<file path="src/rtl/smol_fetch_ctrl.sv">
// Instruction-fetch controller for a synchronous-read ROM: owns the fetch PC, tracks the
// single in-flight read and buffers returned words in a 2-entry skid FIFO for decode.
// Optional: define SMOL_FETCH_MISALIGN_CHK_EN to trap misaligned redirects in a sticky ERR state.

module smol_fetch_ctrl #(
   parameter int unsigned          ADDR_WIDTH = 10,
   parameter int unsigned          DATA_WIDTH = 32,
   parameter logic [ADDR_WIDTH+1:0] RESET_PC  = '0
) (
   input  logic                  clk,
   input  logic                  rst_n,
   output logic [ADDR_WIDTH+1:0] imem_addr,
   input  logic [DATA_WIDTH-1:0] imem_rdata,
   input  logic                  redirect_valid,
   input  logic [ADDR_WIDTH+1:0] redirect_pc,
   input  logic                  halt,
   output logic                  out_valid,
   input  logic                  out_ready,
   output logic [DATA_WIDTH-1:0] out_instr,
   output logic [ADDR_WIDTH+1:0] out_pc,
   output logic                  fetch_err
);

   localparam int unsigned PC_W = ADDR_WIDTH + 2;

   localparam logic [1:0] ST_RUN    = 2'd0;
   localparam logic [1:0] ST_HALTED = 2'd1;
`ifdef SMOL_FETCH_MISALIGN_CHK_EN
   localparam logic [1:0] ST_ERR    = 2'd2;
`endif

   logic [1:0]            state;
   logic [1:0]            state_nxt;
   logic [PC_W-1:0]       fetch_pc;
   logic [PC_W-1:0]       fetch_pc_nxt;
   logic                  infl;
   logic                  infl_nxt;
   logic [PC_W-1:0]       infl_pc;
   logic [PC_W-1:0]       infl_pc_nxt;
   logic [1:0]            count;
   logic [1:0]            count_nxt;
   logic [DATA_WIDTH-1:0] head_instr_nxt;
   logic [PC_W-1:0]       head_pc_nxt;
   logic [DATA_WIDTH-1:0] tail_instr;
   logic [DATA_WIDTH-1:0] tail_instr_nxt;
   logic [PC_W-1:0]       tail_pc;
   logic [PC_W-1:0]       tail_pc_nxt;
   logic [2:0]            occupancy;
   logic                  in_err;
   logic                  pop;
   logic                  push;
   logic                  flush;
   logic                  issue;
   logic                  err_set;

   assign imem_addr = fetch_pc;

   // FSM state register
   always_ff @(posedge clk) begin
      if (!rst_n) begin
         state <= ST_RUN;
      end else begin
         state <= state_nxt;
      end
   end

   // Next state plus the per-cycle control decisions (flush / push / issue)
   always_comb begin
      state_nxt = state;
      flush     = 1'b0;
      push      = 1'b0;
      issue     = 1'b0;
      err_set   = 1'b0;
      pop       = out_valid && out_ready;
      // words held or still arriving after this cycle's pop
      occupancy = 3'(count) + 3'(infl) - 3'(pop);

      if (!in_err) begin
         if (redirect_valid) begin
            flush = 1'b1;
`ifdef SMOL_FETCH_MISALIGN_CHK_EN
            if (redirect_pc[1:0] != 2'b00) begin
               err_set   = 1'b1;
               state_nxt = ST_ERR;
            end
`endif
         end else begin
            push  = infl;
            issue = (state == ST_RUN) && !halt && (occupancy < 3'd2);
            case (state)
               ST_RUN: begin
                  if (halt) begin
                     state_nxt = ST_HALTED;
                  end
               end
               ST_HALTED: begin
                  if (!halt) begin
                     state_nxt = ST_RUN;
                  end
               end
               default: begin
                  state_nxt = state;
               end
            endcase
         end
      end
   end

   // Fetch PC and in-flight tracking
   always_comb begin
      fetch_pc_nxt = fetch_pc;
      infl_nxt     = issue;
      infl_pc_nxt  = infl_pc;
      if (issue) begin
         infl_pc_nxt  = fetch_pc;
         fetch_pc_nxt = fetch_pc + PC_W'(4);
      end else if (flush && !err_set) begin
         fetch_pc_nxt = {redirect_pc[PC_W-1:2], 2'b00};
      end
   end

   // Skid FIFO: head lives in out_instr/out_pc, second entry in tail_*
   always_comb begin
      count_nxt      = count;
      head_instr_nxt = out_instr;
      head_pc_nxt    = out_pc;
      tail_instr_nxt = tail_instr;
      tail_pc_nxt    = tail_pc;

      if (flush) begin
         count_nxt = 2'd0;
      end else if (!in_err) begin
         count_nxt = count + 2'(push) - 2'(pop);
         if (pop) begin
            head_instr_nxt = tail_instr;
            head_pc_nxt    = tail_pc;
         end
         if (push) begin
            if ((count == 2'd0) || ((count == 2'd1) && pop)) begin
               head_instr_nxt = imem_rdata;
               head_pc_nxt    = infl_pc;
            end else begin
               tail_instr_nxt = imem_rdata;
               tail_pc_nxt    = infl_pc;
            end
         end
      end
   end

   // Datapath registers
   always_ff @(posedge clk) begin
      if (!rst_n) begin
         fetch_pc   <= RESET_PC;
         infl       <= 1'b0;
         infl_pc    <= '0;
         count      <= 2'd0;
         out_valid  <= 1'b0;
         out_instr  <= '0;
         out_pc     <= '0;
         tail_instr <= '0;
         tail_pc    <= '0;
      end else begin
         fetch_pc   <= fetch_pc_nxt;
         infl       <= infl_nxt;
         infl_pc    <= infl_pc_nxt;
         count      <= count_nxt;
         out_valid  <= (count_nxt != 2'd0);
         out_instr  <= head_instr_nxt;
         out_pc     <= head_pc_nxt;
         tail_instr <= tail_instr_nxt;
         tail_pc    <= tail_pc_nxt;
      end
   end

`ifdef SMOL_FETCH_MISALIGN_CHK_EN
   assign in_err = (state == ST_ERR);

   // Sticky until reset, like the ERR state itself
   always_ff @(posedge clk) begin
      if (!rst_n) begin
         fetch_err <= 1'b0;
      end else if (err_set) begin
         fetch_err <= 1'b1;
      end
   end
`else
   logic unused_pc_lsb;

   assign in_err        = 1'b0;
   assign fetch_err     = 1'b0;
   // low redirect bits are dropped when the alignment trap is not built
   assign unused_pc_lsb = ^redirect_pc[1:0];
`endif

endmodule

</file>
<file path="config.mk">
export PLATFORM = ihp-sg13g2
export DESIGN_NAME = smol_fetch_ctrl
export DESIGN_NICKNAME = d
export VERILOG_FILES = /design/src/rtl/smol_fetch_ctrl.sv
export SDC_FILE = /design/constraint.sdc
export NUM_CORES = 1
export LEC_CHECK = 0
export BUFFER_PORTS_ARGS = -buffer_cell sg13g2_buf_2
export CORE_MARGIN = 22
export CORE_UTILIZATION = 27
export DETAILED_ROUTE_END_ITERATION = 8
export GPL_ROUTABILITY_DRIVEN = 0
export PLACE_DENSITY = 0.55
export SLEW_MARGIN = 10
export SYNTH_ARGS = -nofsm -noshare
export SYNTH_HDL_FRONTEND = slang
export SYNTH_SLANG_ARGS = --single-unit
export TNS_END_PERCENT = 100
</file>
<file path="constraint.sdc">
create_clock -name clk -period 3.3 [get_ports clk]
set_clock_uncertainty 0.15 [all_clocks]
set_input_delay 0.66 -clock clk [delete_from_list [all_inputs] [get_ports clk]]
set_output_delay 0.66 -clock clk [all_outputs]
set_load 0.005 [all_outputs]
</file>
==> results of run 1 <==
-- path summary, 6_finish.rpt --
kind | to | startpoint
worst min register to register | out_pc[0] | out_pc[0]
worst min-delay path | out_pc[0] | out_pc[0]
worst max-delay path | tail_instr[15] | out_ready
worst max register to register | tail_instr[15] | out_valid
-- registers in the layout, summed over array words and instances (netlist names) --
register	count
infl_pc	10
imem_addr	10
tail_pc	10
tail_instr	32
out_valid	1
state	1
count	2
out_instr	32
infl	1
out_pc	12
-- routing by layer --
metal	vias to the layer above	wire length [microns]	GRT usage, %
Metal5	-	0	0
Metal4	0	15	0
Metal3	4	8700	7.65
Metal2	1489	9980	10.6
Metal1	2031	-	-
-- layout by cell type, fill, tap and decap left out, types with 2 or more instances in the layout --
| cell type | netlist | layout |
|---|---|---|
| and2_1 | 98 | 98 |
| mux2_1 | 138 | 138 |
| dfrbpq_1 | 111 | 111 |
| tielo | 1 | 3 |
| nor3_1 | 6 | 6 |
| buf_16 | 0 | 16 |
| buf_2 | 4 | 107 |
| nand3_1 | 3 | 3 |
| nor2_1 | 3 | 3 |
| nand3b_1 | 3 | 3 |
| buf_1 | 14 | 37 |
| inv_1 | 6 | 7 |
| or2_2 | 2 | 2 |
| tiehi | 1 | 111 |
| nor4_1 | 2 | 2 |
| and4_1 | 2 | 2 |
| nand2_1 | 8 | 8 |
| o21ai_1 | 12 | 12 |
| a21oi_1 | 11 | 11 |
| xnor2_1 | 11 | 11 |
| nand4_1 | 3 | 3 |
-- cell type report --
cell class,count,area [sq um]
clock buffers,17,749
clock inverters,1,5.44
fillers,2434,24900
inverters,6,32.7
multi-input cells,309,4160
flip-flops and latches,111,5440
tie cells,114,827
repair buffers,145,1250
-- worst reg2reg max path, stage delays in order, from the launching register on --
cell and delay, ps:
dfrbpq_1 200, nand2_1 90, a21oi_1 90, nor3_1 370, buf_2 230, buf_1 260
mux2_1 230, and2_1 80
-- power breakdown --
part / switching [W] / internal [W]
sequential: 0.0000146 / 0.00185
clock: 0.000393 / 0.000727
combinational: 0.0000684 / 0.0000655
total: 0.000476 / 0.00264
-- logic make-up (layout without fill, tap and decap cells) --
| group | Yosys count | in the layout |
|---|---|---|
| AOI/OAI and AO/OA | 24 | 24 |
| buffers and inverters | 43 | 169 |
| muxes | 138 | 138 |
| other | 2 | 114 |
| xor gates and xnor gates | 11 | 11 |
| and+or+nand+nor | 136 | 136 |
| DFF | 111 | 111 |
-- through the flow --
stage	util [%]	hold slack, ps
floorplan	-	120
global placement	31.3	150
detailed placement	31.3	153
CTS	33.4	162
global route	33.4	173
finish	33.4	162
==> metrics.md, run 1 <==
| Metric | Value |
|---|---|
| Status | `finished, violations left` |
| Failing checks | `fanout limit` |
| DP Area | `0.0117 sq mm` |
| Drt total wl | `18700 microns` |
| Post-DRT Antenna Nets | `0` |
| Final setup vio count | `0` |
| Share of the synthesized area in the top cell type | `53.5%` |
| I/O Buffers | `101` |
| Crit-path cells | `buf_2, nand2_1, a21oi_1, nor3_1, buf_2, buf_1, mux2_1, and2_1` |
| Setup TNS | `0 ps` |
| Ys Warns | `1` |
| Tap Cells | `0` |
| Synth Register Bits | `111` |
| Sequential fraction of the synthesis area | `53.5%` |
| Pwr dens | `250 mW/mm^2` |
| Flop2flop setup slack | `1480 ps` |
| Slowest-stage cell, CP | `nor3_1` |
| Antenna Cells | `0` |
| First-pass GRT wire length | `28300 microns` |
| Core region area | `0.0374 sq mm` |
| Max-fanout violation count | `1` |
| Vias in the first global route | `3923` |
| Main combinational cell family by area after synthesis | `multiplexers` |
| Dpl hpwl | `14400 microns` |
| Fin nets | `753` |
| Place WS | `857 ps` |
| Min-Delay Path Class | `reg2reg` |
| Top-count cell post-synth | `mux2_1` |
| Mapped Cells | `465` |
| Xor/xnor cell area share of the yosys netlist | `1.57%` |
| GRT Overall Usage | `4.48%` |
| Setup Buffers After CTS | `0` |
| Area leader, netlist | `dfrbpq_1` |
| Maxcap violations | `0` |
| Total number of vias | `3524` |
| Peak VDD IR | `3.17 mV` |
| Final std cells w/o fill | `703` |
| Worst Path Required | `3330 ps` |
| RSZ-0062 raised after global routing | `false` |
| Initial DRC count | `77` |
| Longest Clk Path Bufs | `2` |
| Initial antenna violation count | `0` |
| Most frequent cells after synthesis | `mux2_1 (138), dfrbpq_1 (111), and2_1 (98)` |
| Overall power | `0.00312 W` |
| CTS Hold Bufs | `0` |
| Clock insertion delay at the later pin of the skew report | `300 ps` |
| Setup ws final | `1260 ps` |
| Die W | `238 microns` |
| Post-route cell area | `0.0125 sq mm` |
| Largest cells by area after synthesis | `dfrbpq_1 (54%), mux2_1 (25%), and2_1 (8.7%)` |
| Netlist cell types | `29` |
| Simple-gate area share of the yosys netlist | `12.6%` |
| Worst R2R Path Depth | `7` |
| Placed cells | `685` |
| CP Buf/Inv Count | `3` |
| Multiplexer share of the synthesized area | `24.6%` |
| Fmax | `491 MHz` |
| Layout cell share with drive strength beyond 1 | `18.6%` |
| CTS tree | `built` |
| CTS resizes | `0` |
| Number of cells on the critical path | `8` |
| LEAKAGE | `1620 nW` |
| Root Buffer | `buf_8` |
| IO Pins | `107` |
| Critical path launch point type | `input pin` |
| DR pass1 iterations | `4` |
| Kind of critical path | `in2reg` |
| Worst path most repeated cell | `buf_2` |
| Total congestion overflow | `0` |
| Die height | `238 microns` |
| Data arrival time of the worst path | `2070 ps` |
| Drt wl/cell | `26.6 microns` |
| Worst-Margin Slew | `630 ps` |
| Max-slew violation count | `0` |
| Synth Flop Type | `dfrbpq_1` |
| DRC | `0` |
| Worst Setup End Kind | `flop` |
| Initial Utilization | `27.2%` |
| Die Area | `0.0566 sq mm` |
| Hold path depth | `1` |
| Fin crit share | `61.7%` |
| Clk sinks | `111` |
| FP Rows | `51` |
| Vias/cell | `5.01` |
| Number of buffers created by CTS | `17` |
| Final hold vios | `0` |
| H-tree levels | `4` |
| Worst Path Max Fanout | `8` |
| Clock transition at the registers of the reported paths | `30 ps` |
| Compound-Gate Fraction of Synth Area | `2.20%` |
| Largest net degree at the start of global routing | `17` |
| Area delta synth->final | `22.7%` |
| Syn_area_per_cell | `21.9 sq um` |
| Synth Cell Area | `0.0102 sq mm` |
| Minimum clock period after layout | `2040 ps` |
| Max_slew headroom | `74.9%` |
| CP peak stage delay | `370 ps` |
| Crit path max-delay family | `buffers and inverters` |
No activity file was read; power rests on OpenSTA's default activity.
==> run 2, diff against run 1 <==
clock period = 2.1 ns   (was 3.3 ns; I/O delays follow)
==> metrics.md, run 2 (synthesized netlist as in run 1, its figures left out) <==
| Metric | Value |
|---|---|
| Clk sinks | `111` |
| Fmax | `668 MHz` |
| Most frequent cells in the layout | `mux2_1 (138), dfrbpq_1 (111), tiehi (111), buf_2 (108), and2_1 (98)` |
| Worst Path Required | `2130 ps` |
| Vias in the first global route | `3906` |
| Final hold vios | `0` |
| Antenna Cells | `0` |
| Dpl hpwl | `14200 microns` |
| Register area | `0.00544 sq mm` |
| Multi-input logic area | `0.00416 sq mm` |
| Minimum clock period after layout | `1500 ps` |
| Fin crit share | `71.2%` |
| Setup ws final | `604 ps` |
| CTS Hold Bufs | `0` |
| Kind of critical path | `reg2reg` |
| Number of buffers created by CTS | `17` |
| Place WS | `282 ps` |
| Pwr dens | `391 mW/mm^2` |
| Die height | `238 microns` |
| Clock transition at the registers of the reported paths | `30 ps` |
| Biggest registers after layout | `out_instr: 32 flops, tail_instr: 32 flops, out_pc: 12 flops` |
| Min-Delay Path Class | `reg2reg` |
| Worst Path Max Fanout | `7` |
| Total number of vias | `3439` |
| Setup TNS | `0 ps` |
| Drt total wl | `18100 microns` |
| Clock insertion delay at the later pin of the skew report | `300 ps` |
| Utilization after layout | `33.5%` |
| DR pass1 iterations | `4` |
| Worst Setup End Kind | `flop` |
| Crit-path cells | `nand2_1, a21oi_1, nor3_1, buf_2, buf_1, mux2_1, and2_1` |
| Failing checks | `fanout limit` |
| Fin nets | `756` |
| Post-DRT Antenna Nets | `0` |
| FILL cells | `2424` |
| Max-slew violation count | `0` |
| Root Buffer | `buf_8` |
| Area delta synth->final | `23.3%` |
| Critical path launch point type | `flop` |
| Commonest non-fill, non-tap cell in the layout | `mux2_1` |
| Data arrival time of the worst path | `1530 ps` |
| Initial DRC count | `105` |
| H-tree levels | `4` |
| LEAKAGE | `1620 nW` |
| GRT Overall Usage | `4.38%` |
| Largest net degree at the start of global routing | `17` |
| I/O Buffers | `101` |
| Tap Cells | `0` |
| Drt wl/cell | `25.6 microns` |
| Core region area | `0.0374 sq mm` |
| Longest Clk Path Bufs | `2` |
| DRC | `0` |
| First-pass GRT wire length | `27900 microns` |
| Max-fanout violation count | `1` |
| Initial antenna violation count | `0` |
| Status | `finished, violations left` |
| IO Pins | `107` |
| CTS tree | `built` |
| CP peak stage delay | `220 ps` |
| Initial Utilization | `27.2%` |
| Overall power | `0.00490 W` |
| Peak VDD IR | `3.90 mV` |
| Final setup vio count | `0` |
| Worst hold margin | `159 ps` |
| Layout cell share with drive strength beyond 1 | `19.0%` |
| Setup Buffers After CTS | `0` |
| Total congestion overflow | `0` |
| Vias/cell | `4.87` |
| Slowest-stage cell, CP | `buf_1` |
| Max_slew headroom | `84.8%` |
| CTS resizes | `0` |
| FP Rows | `51` |
| RSZ-0062 raised after global routing | `false` |
| Die W | `238 microns` |
| Die Area | `0.0566 sq mm` |
| Worst-Margin Slew | `380 ps` |
| Maxcap violations | `0` |
run 2: cell types whose count changed in the layout (fill, tap and decap cells not counted):
cell   change
buf_8      +2
buf_2      +1
run 2: critical path: cells and delay by family (launching register included):
family | cells | cell delay [ps]
compound gates | 1 | 100
buf+inv | 2 | 410
flops | 1 | 200
mux | 1 | 210
simple gates | 3 | 320
run 2: cell type report:
type | instances | share of cell area [%]
Inverter | 6 | 0.261
Clock buffer | 17 | 5.98
Multi-Input combinational cell | 309 | 33.2
Sequential cell | 111 | 43.4
Tie cell | 114 | 6.60
Clock inverter | 1 | 0.0435
Timing Repair Buffer | 148 | 10.5
run 2: metal layers:
metal / vias to the layer above / wire length, microns / GRT usage [%]
Metal1: 2042 / - / -
Metal2: 1384 / 9580 / 10.4
Metal3: 13 / 8430 / 7.44
Metal4: 0 / 89 / 0
Metal5: - / 0 / 0
run 2: per-stage QoR:
stage / cells / cell area, sq um
2_1_floorplan: 577 / 11000
3_3_place_gp: 688 / 11800
3_5_place_dp: 688 / 11800
4_1_cts: 706 / 12500
5_1_grt: 706 / 12500
6_report: 706 / 12500
run 2: path summary, 6_finish.rpt:
kind | slack, ps | start | cells past startpoint | end
worst max-delay path | 600 | out_valid | 7 | tail_pc[6]
worst min-delay path | 160 | out_pc[0] | 1 | out_pc[0]
worst max register to register | 600 | out_valid | 7 | tail_pc[6]
worst min register to register | 160 | out_pc[0] | 1 | out_pc[0]
run 2: report_power, final:
group / internal [W] / total [W] / switching (W)
Sequential: 0.00291 / 0.00293 / 0.0000231
Clock: 0.00114 / 0.00176 / 0.000618
Combinational: 0.000104 / 0.000210 / 0.000106
Total: 0.00415 / 0.00490 / 0.000747
==> run 3, diff against run 2 <==
clock period = 1.5 ns   (was 2.1 ns; I/O delays follow)
==> metrics.md, run 3 (synthesized netlist as in run 1, its figures left out) <==
| Metric | Value |
|---|---|
| Final setup vio count | `0` |
| Worst-Margin Slew | `272 ps` |
| Dpl hpwl | `14400 microns` |
| CTS resizes | `0` |
| Initial DRC count | `78` |
| Worst Path Max Fanout | `8` |
| Root Buffer | `buf_8` |
| Biggest registers after layout | `out_instr: 32 flops, tail_instr: 32 flops, out_pc: 12 flops` |
| Max-slew violation count | `0` |
| Initial antenna violation count | `0` |
| Vias/cell | `4.84` |
| CTS tree | `built` |
| Pwr dens | `534 mW/mm^2` |
| FP Rows | `51` |
| Antenna Cells | `0` |
| Drt wl/cell | `25.6 microns` |
| Fmax | `743 MHz` |
| Total congestion overflow | `0` |
| Kind of critical path | `reg2reg` |
| Total number of vias | `3477` |
| Max_slew headroom | `89.2%` |
| Sequential power share | `59.6%` |
| IO Pins | `107` |
| Final hold vios | `0` |
| Clk sinks | `111` |
| Setup Buffers After CTS | `0` |
| GRT Overall Usage | `4.47%` |
| Initial Utilization | `27.2%` |
| Commonest non-fill, non-tap cell in the layout | `mux2_1` |
| H-tree levels | `4` |
| Clock insertion delay at the later pin of the skew report | `300 ps` |
| Fin crit share | `89.7%` |
| First-pass GRT wire length | `28300 microns` |
| Die Area | `0.0566 sq mm` |
| Minimum clock period after layout | `1340 ps` |
| Data arrival time of the worst path | `1380 ps` |
| Clock transition at the registers of the reported paths | `30 ps` |
| RSZ-0062 raised after global routing | `false` |
| Peak VDD IR | `5.93 mV` |
| Overall power | `0.00688 W` |
| Critical path launch point type | `flop` |
| Status | `finished, violations left` |
| Area delta synth->final | `26.8%` |
| Post-DRT Antenna Nets | `0` |
| I/O Buffers | `101` |
| Failing checks | `fanout limit` |
| P_sw | `0.00104 W` |
| Maxcap violations | `0` |
| DR pass1 iterations | `4` |
| Clock power share | `35.7%` |
| Gate power share | `4.7%` |
| Core region area | `0.0374 sq mm` |
| DRC | `0` |
| Drt total wl | `18400 microns` |
| Die W | `238 microns` |
| Switching Fraction | `15.1%` |
| Die height | `238 microns` |
| Most frequent cells in the layout | `mux2_1 (138), dfrbpq_1 (111), tiehi (111), buf_2 (108), and2_1 (98)` |
| DP Area | `0.0121 sq mm` |
| Largest net degree at the start of global routing | `17` |
| Vias in the first global route | `3966` |
| Internal power | `0.00583 W` |
| Max-fanout violation count | `1` |
| Tap Cells | `0` |
| Fin nets | `768` |
| Post-route cell area | `0.0129 sq mm` |
| Min-Delay Path Class | `in2reg` |
| Worst Path Required | `1540 ps` |
| Number of buffers created by CTS | `17` |
| Layout cell share with drive strength beyond 1 | `21.4%` |
| Longest Clk Path Bufs | `2` |
| LEAKAGE | `1610 nW` |
| CTS Hold Bufs | `0` |
| Worst Setup End Kind | `flop` |
[run 3: cell types whose count changed in the layout (fill, tap and decap cells not counted), sizes merged]
cell  delta
buf     +12
[run 3: layout make-up]
cell class	instances	area [sq um]
Inverter	6	32.7
Clock buffer	17	749
Clock inverter	1	5.44
Fill cell	2392	24500
Multi-Input combinational cell	309	4160
Timing Repair Buffer	160	1670
Tie cell	114	827
Sequential cell	111	5440
[run 3: power by group through the flow]
stage	combinational [W]	clock (W)	sequential, W
6_report	0.000322	0.00246	0.00410
4_1_cts	0.000327	0.00254	0.00410
3_3_place_gp	0.000324	0	0.00414
3_5_place_dp	0.000326	0	0.00414
2_1_floorplan	0.000200	0	0.00413
5_1_grt	0.000364	0.00265	0.00410
[run 3: worst max-delay path, cell delays in order (launching register included)]
cell,delay (ps)
dfrbpq_1,200
nand2_1,110
a21oi_1,130
nand3_1,150
buf_4,160
buf_1,110
mux2_1,140
and2_1,80
[run 3: stage by stage]
step | worst slack [ps] | std cells | util, % | hold slack [ps] | setup TNS [ps]
finish | 155 | 718 | 34.5 | 44.7 | 0
floorplan | 169 | 577 | - | 120 | 0
detailed placement | -52.0 | 700 | 32.5 | 124 | -1900
global placement | -52.8 | 698 | 32.4 | 125 | -2280
CTS | 114 | 718 | 34.5 | 28.0 | 0
global route | 8.99 | 718 | 34.5 | 20.0 | 0
[run 3: worst paths after layout]
path | from | to | slack [ps] | cells past startpoint
worst max-delay path | out_valid | out_instr[23] | 160 | 7
worst min-delay path | redirect_pc[5] | imem_addr[5] | 40 | 3
worst max register to register | out_valid | out_instr[23] | 160 | 7
worst min register to register | out_pc[0] | out_pc[0] | 130 | 1
[run 3: per-layer routing]
metal   track usage [%]  up-vias  wire [microns]  share of wire (%)
Metal1                -     2063               -                  -
Metal4                0        0              16              0.087
Metal3             7.56        8            8440                 46
Metal5                0        -               0                  0
Metal2             10.6     1406            9940                 54
